<file path="src/rtl/fetch_ctrl_if.sv">
// Fetch-side bus bundle: the program/run control, the instruction memory
// port, the redirect request and the decode handshake.
//   master : fetch_ctrl side (drives imem_pc and the if_* / status outputs)
//   slave  : surrounding pipeline and memory side
// Signals:
//   run            level enable for fetching
//   imem_pc        instruction memory byte address
//   imem_instr     instruction memory read data (combinational from imem_pc)
//   redirect_valid single-cycle flow change request
//   redirect_pc    redirect target
//   if_valid       head of skid buffer holds an instruction
//   if_ready       decode accepts head this cycle
//   if_instr       head instruction
//   if_pc          byte address of head instruction
//   halted         program end reached and buffer drained
//   fault          misaligned redirect seen; sticky until reset
interface fetch_ctrl_if #(
    parameter int unsigned PC_WIDTH    = 16,
    parameter int unsigned INSTR_WIDTH = 16
);
    logic                   run;
    logic [PC_WIDTH-1:0]    imem_pc;
    logic [INSTR_WIDTH-1:0] imem_instr;
    logic                   redirect_valid;
    logic [PC_WIDTH-1:0]    redirect_pc;
    logic                   if_valid;
    logic                   if_ready;
    logic [INSTR_WIDTH-1:0] if_instr;
    logic [PC_WIDTH-1:0]    if_pc;
    logic                   halted;
    logic                   fault;

    modport master (
        input  run, imem_instr, redirect_valid, redirect_pc, if_ready,
        output imem_pc, if_valid, if_instr, if_pc, halted, fault
    );

    modport slave (
        output run, imem_instr, redirect_valid, redirect_pc, if_ready,
        input  imem_pc, if_valid, if_instr, if_pc, halted, fault
    );
endinterface

</file>
<file path="src/rtl/fetch_ctrl.sv">
// Instruction fetch sequencer. Owns the PC, addresses the instruction
// memory, captures returned instructions into a 2-entry skid buffer and
// presents them to decode over valid/ready. Handles redirects, halting at
// the end of the program and misaligned-redirect faults.
// Ports:
//   clk    system clock, rising edge
//   rst_n  synchronous active-low reset
//   bus    fetch_ctrl_if.master (memory port, redirect, decode handshake, status)
module fetch_ctrl #(
    parameter int unsigned         PC_WIDTH    = 16,
    parameter int unsigned         INSTR_WIDTH = 16,
    parameter logic [PC_WIDTH-1:0] RESET_PC    = 16'h0000,
    parameter logic [PC_WIDTH-1:0] PROG_LIMIT  = 16'h0032,
    parameter int unsigned         PC_STEP     = 2
) (
    input  logic          clk,
    input  logic          rst_n,
    fetch_ctrl_if.master  bus
);

    localparam logic [1:0] S_IDLE  = 2'd0;
    localparam logic [1:0] S_FETCH = 2'd1;
    localparam logic [1:0] S_HALT  = 2'd2;
    localparam logic [1:0] S_FAULT = 2'd3;

    logic [1:0]             state_q, state_d;
    logic [PC_WIDTH-1:0]    pc_q, pc_d;
    logic [1:0]             cnt_q, cnt_d;
    logic [PC_WIDTH-1:0]    pc0_q, pc0_d, pc1_q, pc1_d;
    logic [INSTR_WIDTH-1:0] ins0_q, ins0_d, ins1_q, ins1_d;
    logic                   valid_q, valid_d;
    logic                   halted_q, halted_d;
    logic                   fault_q, fault_d;

    logic                   pop;
    logic                   push;
    logic [1:0]             slot;

    // Next-state, PC and skid-buffer update
    always_comb begin
        state_d  = state_q;
        pc_d     = pc_q;
        cnt_d    = cnt_q;
        pc0_d    = pc0_q;
        pc1_d    = pc1_q;
        ins0_d   = ins0_q;
        ins1_d   = ins1_q;
        push     = 1'b0;
        pop      = (cnt_q != 2'd0) && bus.if_ready;
        // Tail slot once a same-cycle pop has shifted the buffer
        slot     = cnt_q - {1'b0, pop};

        if (bus.redirect_valid && (state_q != S_FAULT)) begin
            // Flush wins over any pop/push this cycle; head payload is left as-is
            cnt_d = 2'd0;
            if (bus.redirect_pc[0]) begin
                state_d = S_FAULT;
            end else begin
                pc_d    = bus.redirect_pc;
                state_d = S_FETCH;
            end
        end else begin
            unique case (state_q)
                S_IDLE: begin
                    if (bus.run) state_d = S_FETCH;
                end
                S_FETCH: begin
                    if (pc_q >= PROG_LIMIT) state_d = S_HALT;
                    else                    push = bus.run && ((cnt_q != 2'd2) || pop);
                end
                S_HALT, S_FAULT: begin
                end
                default: state_d = S_IDLE;
            endcase

            // Pop shifts the second entry forward; a lone head is held on pop
            if (pop && (cnt_q == 2'd2)) begin
                pc0_d  = pc1_q;
                ins0_d = ins1_q;
            end
            if (push) begin
                if (slot == 2'd0) begin
                    pc0_d  = pc_q;
                    ins0_d = bus.imem_instr;
                end else begin
                    pc1_d  = pc_q;
                    ins1_d = bus.imem_instr;
                end
                pc_d = pc_q + PC_WIDTH'(PC_STEP);
            end
            cnt_d = cnt_q - {1'b0, pop} + {1'b0, push};
        end

        valid_d  = (cnt_d != 2'd0);
        halted_d = (state_d == S_HALT) && (cnt_d == 2'd0);
        fault_d  = (state_d == S_FAULT);
    end

    // State and output registers
    always_ff @(posedge clk) begin
        if (!rst_n) begin
            state_q  <= S_IDLE;
            pc_q     <= RESET_PC;
            cnt_q    <= 2'd0;
            pc0_q    <= '0;
            pc1_q    <= '0;
            ins0_q   <= '0;
            ins1_q   <= '0;
            valid_q  <= 1'b0;
            halted_q <= 1'b0;
            fault_q  <= 1'b0;
        end else begin
            state_q  <= state_d;
            pc_q     <= pc_d;
            cnt_q    <= cnt_d;
            pc0_q    <= pc0_d;
            pc1_q    <= pc1_d;
            ins0_q   <= ins0_d;
            ins1_q   <= ins1_d;
            valid_q  <= valid_d;
            halted_q <= halted_d;
            fault_q  <= fault_d;
        end
    end

    assign bus.imem_pc  = pc_q;
    assign bus.if_valid = valid_q;
    assign bus.if_instr = ins0_q;
    assign bus.if_pc    = pc0_q;
    assign bus.halted   = halted_q;
    assign bus.fault    = fault_q;

endmodule

</file>
<file path="src/flat_wrapper.sv">
// flat-port wrapper written by rule: the top's interface ports become plain ports
module fetch_ctrl_flat 
#(
    parameter int unsigned         PC_WIDTH    = 16,
    parameter int unsigned         INSTR_WIDTH = 16,
    parameter logic [PC_WIDTH-1:0] RESET_PC    = 16'h0000,
    parameter logic [PC_WIDTH-1:0] PROG_LIMIT  = 16'h0032,
    parameter int unsigned         PC_STEP     = 2
)
  (clk, rst_n, bus_run, bus_imem_instr, bus_redirect_valid, bus_redirect_pc, bus_if_ready, bus_imem_pc, bus_if_valid, bus_if_instr, bus_if_pc, bus_halted, bus_fault);
  fetch_ctrl_if #(.PC_WIDTH(PC_WIDTH), .INSTR_WIDTH(INSTR_WIDTH)) bus_i ();
  input  logic clk;
  input  logic rst_n;
  input wire logic [$bits(bus_i.run)-1:0] bus_run;
  input wire logic [$bits(bus_i.imem_instr)-1:0] bus_imem_instr;
  input wire logic [$bits(bus_i.redirect_valid)-1:0] bus_redirect_valid;
  input wire logic [$bits(bus_i.redirect_pc)-1:0] bus_redirect_pc;
  input wire logic [$bits(bus_i.if_ready)-1:0] bus_if_ready;
  output wire logic [$bits(bus_i.imem_pc)-1:0] bus_imem_pc;
  output wire logic [$bits(bus_i.if_valid)-1:0] bus_if_valid;
  output wire logic [$bits(bus_i.if_instr)-1:0] bus_if_instr;
  output wire logic [$bits(bus_i.if_pc)-1:0] bus_if_pc;
  output wire logic [$bits(bus_i.halted)-1:0] bus_halted;
  output wire logic [$bits(bus_i.fault)-1:0] bus_fault;
  assign bus_i.run = bus_run;
  assign bus_i.imem_instr = bus_imem_instr;
  assign bus_i.redirect_valid = bus_redirect_valid;
  assign bus_i.redirect_pc = bus_redirect_pc;
  assign bus_i.if_ready = bus_if_ready;
  assign bus_imem_pc = bus_i.imem_pc;
  assign bus_if_valid = bus_i.if_valid;
  assign bus_if_instr = bus_i.if_instr;
  assign bus_if_pc = bus_i.if_pc;
  assign bus_halted = bus_i.halted;
  assign bus_fault = bus_i.fault;
  fetch_ctrl #(.PC_WIDTH(PC_WIDTH), .INSTR_WIDTH(INSTR_WIDTH), .RESET_PC(RESET_PC), .PROG_LIMIT(PROG_LIMIT), .PC_STEP(PC_STEP)) u_core (.clk(clk), .rst_n(rst_n), .bus(bus_i));
endmodule
</file>
<file path="config.mk">
export PLATFORM = ihp-sg13g2
export DESIGN_NAME = fetch_ctrl_flat
export DESIGN_NICKNAME = d
export VERILOG_FILES = /design/src/rtl/fetch_ctrl_if.sv /design/src/rtl/fetch_ctrl.sv /design/src/flat_wrapper.sv
export SDC_FILE = /design/constraint.sdc
export NUM_CORES = 1
export LEC_CHECK = 0
export ABC_AREA = 1
export BUFFER_PORTS_ARGS = -buffer_cell sg13g2_buf_4
export CAP_MARGIN = 20
export CELL_PAD_IN_SITES_DETAIL_PLACEMENT = 1
export CELL_PAD_IN_SITES_GLOBAL_PLACEMENT = 1
export CORE_UTILIZATION = 44
export DETAILED_ROUTE_END_ITERATION = 10
export PLACE_DENSITY_LB_ADDON = 0.1
export SLEW_MARGIN = 20
export SYNTH_ARGS = -nofsm -noshare
export SYNTH_HDL_FRONTEND = slang
export SYNTH_SLANG_ARGS = --single-unit
</file>
<file path="constraint.sdc">
create_clock -name clk -period 1.67 [get_ports clk]
set_clock_uncertainty 0.1 [all_clocks]
set_input_delay 0.334 -clock clk [delete_from_list [all_inputs] [get_ports clk]]
set_output_delay 0.334 -clock clk [all_outputs]
set_load 0.1 [all_outputs]
</file>
Yosys cells after proc, flatten, opt, wreduce, memory -nomap -nowiden
Index checks and enable logic that the tools add are counted.
{"block": "op_classes", "eq_ne": 7, "shifts": 0, "multipliers": 0, "bitwise_logic": 2, "div": 0, "n_mux": 18, "add_sub_neg": 3, "n_lt_le_gt_ge": 1, "reduce_logical": 14}
{"op": "two-way mux 16 bit", "n": 9}
{"op": "adder 16 x 2 -> 16 bit, second input constant", "n": 1}
{"op": ">= comparator 16 x 6 -> 1 bit, second input constant", "n": 1}
{"op": "two-way mux 2 bit", "n": 5}
{"op": "equality test 2 bit, second input constant", "n": 3}
{"op": "zero test 2 bit", "n": 3}
{"op": "!= test 2 bit, second input constant", "n": 3}
{"op": "nonzero test 2 bit", "n": 3}
{"op": "logical AND 1 bit", "n": 5}
{"op": "one-hot mux 2 bit (2 select lines)", "n": 1}
{"op": "two-way mux 1 bit", "n": 3}
{"op": "AND reduction 3 bit", "n": 1}
{"op": "adder 2 x 1 -> 2 bit", "n": 1}
{"op": "equality test 2 x 1 -> 1 bit, second input constant", "n": 1}
{"op": "inverter 1 bit", "n": 2}
{"op": "AND reduction 2 bit", "n": 1}
{"op": "subtractor 2 x 1 -> 2 bit", "n": 1}
{"op": "logical OR 1 bit", "n": 1}
{"block": "totals", "mem_count": 0, "regBits": 87, "mem_bits_rw": 0, "out_inout_bits": 51, "rom_bits": 0, "input_bits": 37, "latch_bits": 0}

Depth between registers and ports, before layout
Gate-level depths: netlist of the first run.
{"block": "depth", "ltp_word": 11, "mapped_depth": 12}

Least setup slack after synthesis of the first run
OpenSTA, ideal clock, no wires.
{"block": "synth_path", "kind": "register to register", "start": "reg u_core.pc_q[1] (netlist: u_core.bus.imem_pc[1])", "end": "reg u_core.pc_q[15] (netlist: u_core.bus.imem_pc[15])", "t_arrival_ps": 1613, "required_time_ps": 1444, "stages_incl_launch_ff": 12, "synth_period_minus_slack_ps": 1839, "path_slack_ps": -169, "cell_sequence": "dfrbpq_1 nand2_2 nor2b_2 nand4_1 nor3_2 nand3_1 nor3_2 nand2_1 nand2_1 nand3_1 nand2_1 a21oi_1"}
{"block": "synth_via", "elab_chain_len": 6, "elab_cells_between_ends": 9, "classes_between": "1 x add/sub; 1 x order compare; 5 x mux; 2 x reduce/logical"}
{"item": "start, declared", "line_no": "fetch_ctrl.sv:27", "text": "logic [PC_WIDTH-1:0] pc_q, pc_d;"}
{"item": "start signal, assigned", "line_no": "fetch_ctrl.sv:114", "text": "pc_q <= pc_d;"}
{"item": ">= comparator 16 x 6 -> 1 bit", "line_no": "fetch_ctrl.sv:68", "text": "if (pc_q >= PROG_LIMIT) state_d = S_HALT;"}
{"item": "two-way mux 1 bit", "line_no": "fetch_ctrl.sv:68"}
{"item": "two-way mux 1 bit", "line_no": "fetch_ctrl.sv:63", "text": "unique case (state_q)"}
{"item": "two-way mux 1 bit", "line_no": "fetch_ctrl.sv:53", "text": "if (bus.redirect_valid && (state_q != S_FAULT)) begin"}
{"item": "nonzero test 2 bit (no source line)"}
{"item": "AND reduction 2 bit (no source line)"}
Parallel ways exist; a longest one is shown, timed or not. The select of a mux whose other input is x is not followed.
A chain may end at the register's enable or synchronous reset.

Worst setup path in the final report of the first run
{"block": "layout_path", "start": "reg u_core.pc_q[10] (netlist: u_core.bus.imem_pc[10])", "end": "reg u_core.ins0_q[1] (netlist: u_core.bus.if_instr[1])"}
{"block": "layout_via", "elab_chain_len": 5}
{"item": ">= comparator 16 x 6 -> 1 bit", "line_no": "fetch_ctrl.sv:68"}
{"item": "two-way mux 1 bit", "line_no": "fetch_ctrl.sv:68"}
{"item": "two-way mux 1 bit", "line_no": "fetch_ctrl.sv:63"}
{"item": "two-way mux 1 bit", "line_no": "fetch_ctrl.sv:53"}
{"item": "two-way mux 16 bit", "line_no": "fetch_ctrl.sv:81", "text": "if (push) begin"}
{"item": "end signal, assigned", "line_no": "fetch_ctrl.sv:118", "text": "ins0_q <= ins0_d;"}
{"item": "end, declared", "line_no": "fetch_ctrl.sv:30", "text": "logic [INSTR_WIDTH-1:0] ins0_q, ins0_d, ins1_q, ins1_d;"}
Every way passes these cells. The select of a mux whose other input is x is not followed.

==> results of run 1 <==
final cells by class:
type / count / area (µm²)
tie cells: 86 / 624
inverters: 44 / 258
multi-input cells: 287 / 2690
clock inverters: 11 / 59.9
repair buffers: 158 / 1910
flip-flops and latches: 85 / 4180
fillers: 1080 / 5910
clock buffers: 21 / 421
metal layers:
| metal | share of wire | routed length [µm] | track usage |
|---|---|---|---|
| Metal2 | 0.57 | 9520 | 0.225 |
| Metal3 | 0.41 | 6850 | 0.128 |
| Metal4 | 0.022 | 370 | 0 |
| Metal5 | 0.00072 | 12 | 0 |
critical path, stage by stage, from the launching register on:
cell	delay (ns)
dfrbpq_2	0.21
inv_2	0.03
nand4_1	0.11
nor3_1	0.10
nand3_1	0.12
nand2b_2	0.15
nor2_1	0.06
inv_1	0.06
a21oi_2	0.17
buf_2	0.13
buf_1	0.12
o21ai_1	0.08
a21oi_1	0.07
stage by stage:
step,instance area [µm²],utilization
floorplan,7970,-
global placement,9470,0.590
detailed placement,9470,0.590
CTS,9950,0.620
global route,10100,0.632
finish,10100,0.632
cell usage in the layout, fill, tap and decap left out, types with 6 or more instances in the layout:
| cell type | instances |
|---|---|
| nor2_1 | 43 |
| buf_4 | 93 |
| buf_1 | 57 |
| dfrbpq_1 | 75 |
| a21oi_1 | 82 |
| dfrbpq_2 | 10 |
| tiehi | 85 |
| buf_8 | 21 |
| inv_1 | 49 |
| nand3_1 | 11 |
| and3_1 | 12 |
| nand2_1 | 23 |
| o21ai_1 | 61 |
| buf_2 | 8 |
| a22oi_1 | 12 |
| nor2b_1 | 6 |
synth_stat cells (all sizes together):
cell     n  area (µm²)
and2     2        18.1
nor2b    8        76.2
nor3     7        85.3
nor2    45         334
tiehi    1        7.26
nand2b   2        23.6
nand3   11        99.8
and3    12         152
nand4    2        21.8
nand2   26         196
a21oi   85         777
xnor2    4        58.1
xor2     1        14.5
o21ai   61         553
tielo    1        7.26
a22oi   12         130
nor4     1        10.9
nand3b   1        12.7
a221oi   2        29.0
a21o     5        63.5
inv     44         252
buf     26         250
dfrbpq  85        4160
power by group through the flow:
stage          Clock [mW]  Sequential, mW  Combinational [mW]
3_5_place_dp            0            2.89               0.520
3_3_place_gp            0            2.89               0.510
5_1_grt              1.46            2.86               0.577
4_1_cts              1.37            2.86               0.523
6_report             1.33            2.86               0.536
2_1_floorplan           0            3.05               0.172
state kept, by name, summed over array words and instances (netlist names):
signal and cells:
u_core.bus.halted 1, u_core.ins1_q 16, u_core.bus.if_valid 1, u_core.bus.if_instr 16, u_core.bus.if_pc 16, u_core.bus.fault 1
u_core.pc1_q 15, u_core.bus.imem_pc 15, u_core.cnt_q 2, u_core.state_q 2
cell families after synthesis:
| group | count (synthesis) |
|---|---|
| AOI/OAI and AO/OA | 165 |
| DFF | 85 |
| other | 2 |
| buffers and inverters | 70 |
| and+or+nand+nor | 117 |
| xor gates and xnor gates | 5 |
final timing paths:
path | from | to | slack, ns | cells after the start
max | u_core.bus.imem_pc[10] | u_core.bus.if_instr[1] | 0.01 | 12
min reg2reg | u_core.pc1_q[9] | u_core.pc1_q[9] | 0.19 | 1
min | bus_imem_instr[7] | u_core.ins1_q[7] | 0.09 | 3
max reg2reg | u_core.bus.imem_pc[10] | u_core.bus.if_instr[1] | 0.01 | 12
repair_timing:
action | 4_1_cts | 5_1_grt
endpoints found under the setup margin | 0 | 65
resized for setup | 0 | 21
setup buffers | 0 | 16
==> metrics, run 1 <==
die height=164 µm; final setup fails=0; critical path class=reg -> reg; Starting Density=0.457; crit path time final=about 1.7 ns; final worst slack=0.0137 ns; final setup TNS=0 ns; first drt pass iteration count=6; global-route wire length before repair=26300 µm; pwr dens=466 nW/µm²; Slew Viols, Final=0; largest family of logic cells by synthesized area=compound AO/OA/AOI/OAI gates; core footprint=16000 µm²; proportion of synthesized area in mux cells=0; routed length per instance=about 24 µm; Compound-Gate Fraction of Synth Area=0.212; CTS tree=done; Residual DRC=0; Psw=between 0.9 and 1 mW; vias in the first global route=roughly 3.9k; warnings from Yosys=1; Starting DRT DRC Count=178; internal power=3.77 mW; sw frac=0.202; n_diodes=0; antenna violations before repair=0; CTS Buffer Depth=2; Fin Hold WS=0.0885 ns; # port buffers=86; CP required=1.77 ns; Reg power frac=0.605; die area=26900 µm²; largest net degree at the start of global routing=17; Clock transition at path regs=0.04 ns; CTS Root Buffer Type=buf_4; H-tree depth=4; register area share after synthesis=0.568; Slew headroom=0.888; simple-gate share of the synthesized area=0.140; Comb power frac=0.113; post-synthesis cell count=444; total vias in the final route=around 3.7k; worst-path maximum fanout=5; Placer Congestion=0.479; final WL=16800 µm; IO Count=88; Global Route Usage Sum=0.0856; crit end category=flop; Tot Pwr=around 4.7 mW; xor/xnor cell area share of the yosys netlist=0.00989; vias per std cell=5.36; area grow syn2layout=38.2%; share of layout cells above drive strength 1=0.221; die width=164 µm; max cap viols=0; Avg Inst Size Synth=16.5 µm²; placed insts=644; crit share post-route=0.992; unrepaired setup endpoints after global routing=yes; fin cells=692; Clock Sink Count=85; Num CTS Buffers=17; Hold Crit Class=in -> reg; DP Worst Slack=0.00224 ns; fmax=0.604 GHz; run status=complete, but fails checks; Netlist cell types=34; grt total ovfl=0; P_leak=360 nW; ANT nets after route=0; peak supply drop=14300 µV; pins over their fanout limit=1; FP Rows=33; final hold violations=0; Startpoint Class=flop; Clk pwr share=0.282; Tapcells=0; critical path arrival=roughly 1.8 ns; failing checks=fanout limit; hold-fix buffers at CTS=0; worst-margin pin slew=0.280 ns; HPWL Detailed=between 10000 and 15000 µm; Clock Latency Late Sink=between 0.3 and 0.4 ns; Final nets=716; Post-Syn Area=7340 µm²; Yosys reg bits=85
No activity file was read; power rests on OpenSTA's default activity.
==> run 2, diff against run 1 <==
ABC_AREA = unset   (was 1)
==> metrics, run 2 <==
run status=complete, but fails checks; failing checks=fanout limit; top sig layer=Metal4; # port buffers=86 (unchanged); final hold violations=0 (unchanged); critical path class=reg -> reg; peak supply drop=7480 µV (-48%); Comb power frac=0.105 (-0.008); FP Rows=34 (+3.0%); final WL=16500 µm (-1.4%); wire length on Metal3=6640 µm (-3.1%); Bufs and invs on worst path=4 (unchanged); pins over their fanout limit=1 (unchanged); antenna violations before repair=0 (unchanged); Hold Crit Class=in -> reg; final worst slack=0.128 ns (+0.114 ns); Reg power frac=0.614 (+0.009); hold-fix buffers at CTS=0 (unchanged); Worst path max stage delay=0.24 ns (+0.03 ns); share of layout cells above drive strength 1=0.174 (-0.0476); Netlist cell types=31 (-8.8%); commonest non-fill, non-tap cells in the layout=buf_4, dfrbpq_1, tiehi, inv_1, a21oi_1; CP top delay family=simple AND/OR/NAND/NOR gates; Filler Cell Count=1133 (+4.9%); crit end category=flop; P_leak=404 nW (+12%); area grow syn2layout=34.0%; post-synthesis cell count=455 (+2.5%); Startpoint Class=flop; Clock Sink Count=85 (unchanged); Starting DRT DRC Count=160 (-10%); global-route wire length before repair=26300 µm (about the same); routed length per instance=24.3 µm (+0.37%); final core utilization=0.601 (-0.0314); Clk pwr share=0.280 (-0.002); CTS Buffer Depth=2 (unchanged); Yosys reg bits=85 (unchanged); die height=165 µm (+0.69%); Final nets=708 (-1.1%); Synth area leader=dfrbpq_1; most frequent cell after synthesis=dfrbpq_1; Clock transition at path regs=0.04 ns (about the same); worst-path maximum fanout=8 (+3); Metal2 WL=9690 µm (+1.8%); Num CTS Buffers=17 (unchanged); Avg Inst Size Synth=16.4 µm² (-0.70%); Metal4 Wirelength=193 µm (-48%); n_diodes=0 (unchanged); most common cell after layout, fill and taps aside=buf_4; worst-margin pin slew=0.395 ns (+0.115 ns); IO Count=88 (unchanged); largest net degree at the start of global routing=17 (unchanged); CTS tree=done; worst-path cell chain=or4_1, buf_1, a221oi_1, nand4_1, buf_4, buf_4, buf_1, or2_1, a21oi_1; ranking of synthesized cells by area=dfrbpq_1, a21oi_1, o21ai_1, nand2_1, a221oi_1; Residual DRC=0 (unchanged); Synth top area share=0.558 (-0.00982); first drt pass iteration count=6 (unchanged); Clock Latency Late Sink=0.34 ns (about the same); warnings from Yosys=1 (unchanged); crit share post-route=0.923 (-0.0683); Placer Congestion=0.502 (+4.9%); internal power=3.71 mW (-1.6%); HPWL Detailed=13200 µm (+1.7%); vias in the first global route=3969 (+0.76%); max cap viols=0 (unchanged); vias per std cell=5.39 (+0.58%); Fin Hold WS=0.0684 ns (-0.0201 ns); core footprint=16700 µm² (+3.8%); Tapcells=0 (unchanged); sw frac=0.195 (-0.00673); die area=27300 µm² (+1.4%); Psw=0.901 mW (-5.7%); ANT nets after route=0 (unchanged); CP required=1.78 ns (about the same); crit path time final=1.54 ns (-0.114 ns); pwr dens=461 nW/µm² (-1.1%); total vias in the final route=3666 (-1.2%); Worst path slowest cell=or4_1; register area share after synthesis=0.558 (-0.00982); die width=165 µm (+0.69%); fmax=0.648 GHz (+7.4%); grt total ovfl=0 (unchanged); Post-Syn Area=7470 µm² (+1.8%); Slew Viols, Final=0 (unchanged); Slew headroom=0.842 (-0.0461); H-tree depth=4 (unchanged); Global Route Usage Sum=0.0852 (-0.000456); top_reg_cell synth=dfrbpq_1; DP Worst Slack=0.0533 ns (+0.0510 ns); Synth top cells by count=dfrbpq_1, a21oi_1, nand2_1; Starting Density=0.448 (-0.00900); critical path arrival=1.65 ns (-0.11 ns); final setup fails=0 (unchanged); CTS Root Buffer Type=buf_4
==> run 2: cell types whose count changed in the layout (fill, tap and decap cells not counted), moves of 10 or more <==
cell / previous run / this run
or2_1: 0 / 21
a21oi_1: 82 / 55
a221oi_1: 2 / 23
nor2_1: 43 / 16
dfrbpq_1: 75 / 85
dfrbpq_2: 10 / 0
and2_1: 2 / 30
nand2_1: 23 / 47
o21ai_1: 61 / 47
and3_1: 12 / 2
buf_1: 57 / 44
==> run 2: timing repair <==
item	4_1_cts	5_1_grt
gates resized for setup	0	1
setup endpoints to repair	0	1
setup buffers	0	2
==> run 2: metrics by stage <==
step           instances  setup TNS (ns)  power (mW)  cell area (µm²)
6_report             680               0        4.61            10000
5_1_grt              680          -0.112        4.77            10000
4_1_cts              678               0        4.64             9980
3_5_place_dp         650               0        3.34             9530
3_3_place_gp         650               0        3.33             9530
2_1_floorplan        539               0        3.17             8080
==> run 2: power groups by stage <==
stage / logic [mW] / registers, mW / clock network, mW
final: 0.487 / 2.83 / 1.29
after floorplan: 0.169 / 3.00 / 0
after global placement: 0.471 / 2.86 / 0
after global routing: 0.527 / 2.83 / 1.41
after detailed placement: 0.479 / 2.86 / 0
after CTS: 0.481 / 2.83 / 1.33
==> run 2: routing by layer <==
metal / track usage / vias to the layer above
Metal5: 0 / -
Metal2: 0.228 / 1646
Metal1: - / 1980
Metal4: 0 / 0
Metal3: 0.124 / 40
==> run 2: cell type report <==
type	count	area, µm²	area share
clock buffer	17	392	0.0392
clock inverter	11	59.9	0.00599
timing repair buffer	141	1700	0.170
inverter	46	250	0.0250
tie	86	624	0.0624
multi-input combinational	294	2810	0.281
sequential	85	4160	0.416
==> run 2: logic make-up after synthesis <==
group | synth area share
buffers and inverters | 0.0639
other | 0.00194
AOI/OAI and AO/OA | 0.183
xor gates and xnor gates | 0.00194
and+or+nand+nor | 0.182
muxes | 0.00972
DFF | 0.558
==> run 2: final timing paths <==
| kind | cells past startpoint | from | end | slack (ns) |
|---|---|---|---|---|
| setup / recovery | 9 | u_core.bus.imem_pc[8] | u_core.ins1_q[3] | 0.13 |
| hold / removal | 3 | bus_redirect_pc[8] | u_core.bus.imem_pc[8] | 0.07 |
| setup reg to reg | 9 | u_core.bus.imem_pc[8] | u_core.ins1_q[3] | 0.13 |
| hold reg to reg | 1 | u_core.pc1_q[13] | u_core.pc1_q[13] | 0.17 |
==> run 2: worst min-delay path, cell delays in order <==
cell     delay [ns]
buf_4          0.06
nand2_1        0.03
a21oi_1        0.05
==> run 3, diff against run 2 <==
==> constraint.sdc (replaced) <==
create_clock -name clk -period 1.67 [get_ports clk]
set_clock_uncertainty 0.1 [all_clocks]
set_input_delay 0.0835 -clock clk [delete_from_list [all_inputs] [get_ports clk]]
set_output_delay 0.0835 -clock clk [all_outputs]
set_load 0.1 [all_outputs]
==> metrics, run 3 (synthesis gave the netlist of run 2 again) <==
global-route wire length before repair=28200 µm (+7.3%); die area=27300 µm² (unchanged); FF-to-FF setup slack=0.10 ns (-0.02 ns); largest net degree at the start of global routing=17 (unchanged); commonest non-fill, non-tap cells in the layout=buf_4, dfrbpq_1, tiehi, inv_1, a21oi_1; WHS Endpoint=u_core.bus.if_pc[1]; # port buffers=86 (unchanged); Clock Latency Late Sink=0.33 ns (about the same); IO Count=88 (unchanged); HPWL Detailed=13300 µm (+0.39%); ANT nets after route=0 (unchanged); placed inst area=9470 µm² (-0.70%); Slew Viols, Final=0 (unchanged); most common cell after layout, fill and taps aside=buf_4; Design Area, Final=10500 µm² (+5.2%); crit end category=flop; hold_sp=bus_run; worst-margin pin slew=0.386 ns (-0.00927 ns); critical path arrival=1.65 ns (about the same); crit share post-route=0.938 (+0.0140); core footprint=16700 µm² (unchanged); CTS Buffer Depth=2 (unchanged); Num CTS Buffers=17 (unchanged); Residual DRC=0 (unchanged); antenna violations before repair=0 (unchanged); Clock transition at path regs=0.04 ns (about the same); H-tree depth=4 (unchanged); first drt pass iteration count=4 (-2); Clock Sink Count=85 (unchanged); crit path time final=1.57 ns (+0.0235 ns); peak supply drop=3150 µV (-58%); CTS Root Buffer Type=buf_4; failing checks=fanout limit; worst-path maximum fanout=8 (unchanged); Tapcells=0 (unchanged); Startpoint Class=flop; hold depth=6 (+3); Fin Hold WS=0.138 ns (+0.0696 ns); run status=complete, but fails checks; vias in the first global route=4167 (+5.0%); share of layout cells above drive strength 1=0.165 (-0.00828); Final nets=736 (+4.0%); Filler Cell Count=1091 (-3.7%); pwr dens=443 nW/µm² (-3.9%); routed length per instance=24.9 µm (+2.2%); CP required=1.75 ns (-0.03 ns); Reg-to-Reg Start=u_core.bus.imem_pc[2]; max cap viols=0 (unchanged); multi-input logic area=2820 µm² (+0.13%); Starting DRT DRC Count=203 (+27%); CTS tree=done; FP Rows=34 (unchanged); n_diodes=0 (unchanged); R2R depth=7 (-2); Slew headroom=0.846 (+0.00370); final setup fails=0 (unchanged); die width=165 µm (unchanged); fmax=0.639 GHz (-1.5%); die height=165 µm (unchanged); total vias in the final route=3810 (+3.9%); vias per std cell=5.38 (-0.18%); register area=4160 µm² (unchanged); Crit Reg-Reg Endpoint=u_core.bus.if_instr[0]; Global Route Usage Sum=0.0912 (+0.00606); final WL=17600 µm (+6.5%); P_leak=380 nW (-5.8%); Placer Congestion=0.495 (-1.4%); area grow syn2layout=40.9%; final hold violations=0 (unchanged); grt total ovfl=0 (unchanged); Starting Density=0.448 (unchanged); critical path class=reg -> reg; Hold Crit Class=in -> reg; pins over their fanout limit=1 (unchanged)
-- run 3: report_power, final --
group	total [mW]	switching, mW	internal (mW)
Sequential	2.84	0.0260	2.81
Clock	1.29	0.548	0.741
Combinational	0.538	0.335	0.202
-- run 3: how the worst max path moves through the flow --
| stage | from | to | slack, ns | depth (start not counted) |
|---|---|---|---|---|
| final | u_core.bus.imem_pc[2] | u_core.bus.if_instr[0] | 0.10 | 7 |
| after global routing | u_core.bus.imem_pc[8] | u_core.ins1_q[15] | -0.01 | 8 |
| after CTS | u_core.bus.imem_pc[6] | u_core.bus.if_instr[0] | 0.07 | 7 |
| after detailed placement | u_core.bus.imem_pc[6] | u_core.bus.if_instr[0] | 0.09 | 7 |
| after global placement | u_core.bus.imem_pc[6] | u_core.bus.if_instr[6] | 0.17 | 7 |
| after floorplan | u_core.bus.imem_pc[6] | u_core.bus.if_pc[2] | 0.06 | 6 |
-- run 3: through the flow --
step	power (mW)	setup slack (ns)	util	cells	setup TNS, ns
final	4.66	0.104	0.632	708	0
after global routing	4.82	-0.0124	0.632	708	-0.0409
after CTS	4.68	0.0711	0.631	707	0
after detailed placement	3.34	0.0882	0.568	643	0
after global placement	3.33	0.171	0.568	643	0
after floorplan	3.17	0.0577	-	539	0
-- run 3: timing repair --
| action | CTS | global route |
|---|---|---|
| hold buffers | 36 | 0 |
| endpoints found under the setup margin | 0 | 11 |
| resized for setup | 0 | 2 |
| hold endpoints to repair | 57 | 0 |
| setup buffers | 0 | 1 |
-- run 3: critical path: stages, from the launching register on --
cell      delay, ns
dfrbpq_1       0.23
or3_1          0.21
a21o_2         0.18
nor4_2         0.20
o21ai_1        0.09
buf_4          0.11
buf_2          0.13
a221oi_1       0.18
-- run 3: area by class of cell --
type / count / area share
timing repair buffer: 169 / 0.210
multi-input combinational: 294 / 0.268
inverter: 46 / 0.0238
clock inverter: 11 / 0.00569
sequential: 85 / 0.396
clock buffer: 17 / 0.0372
tie: 86 / 0.0593
-- run 3: layer usage --
layer | GRT usage | wire length (µm)
Metal5 | 0 | 41
Metal3 | 0.129 | 6940
Metal2 | 0.246 | 10100
Metal4 | 0.00270 | 558
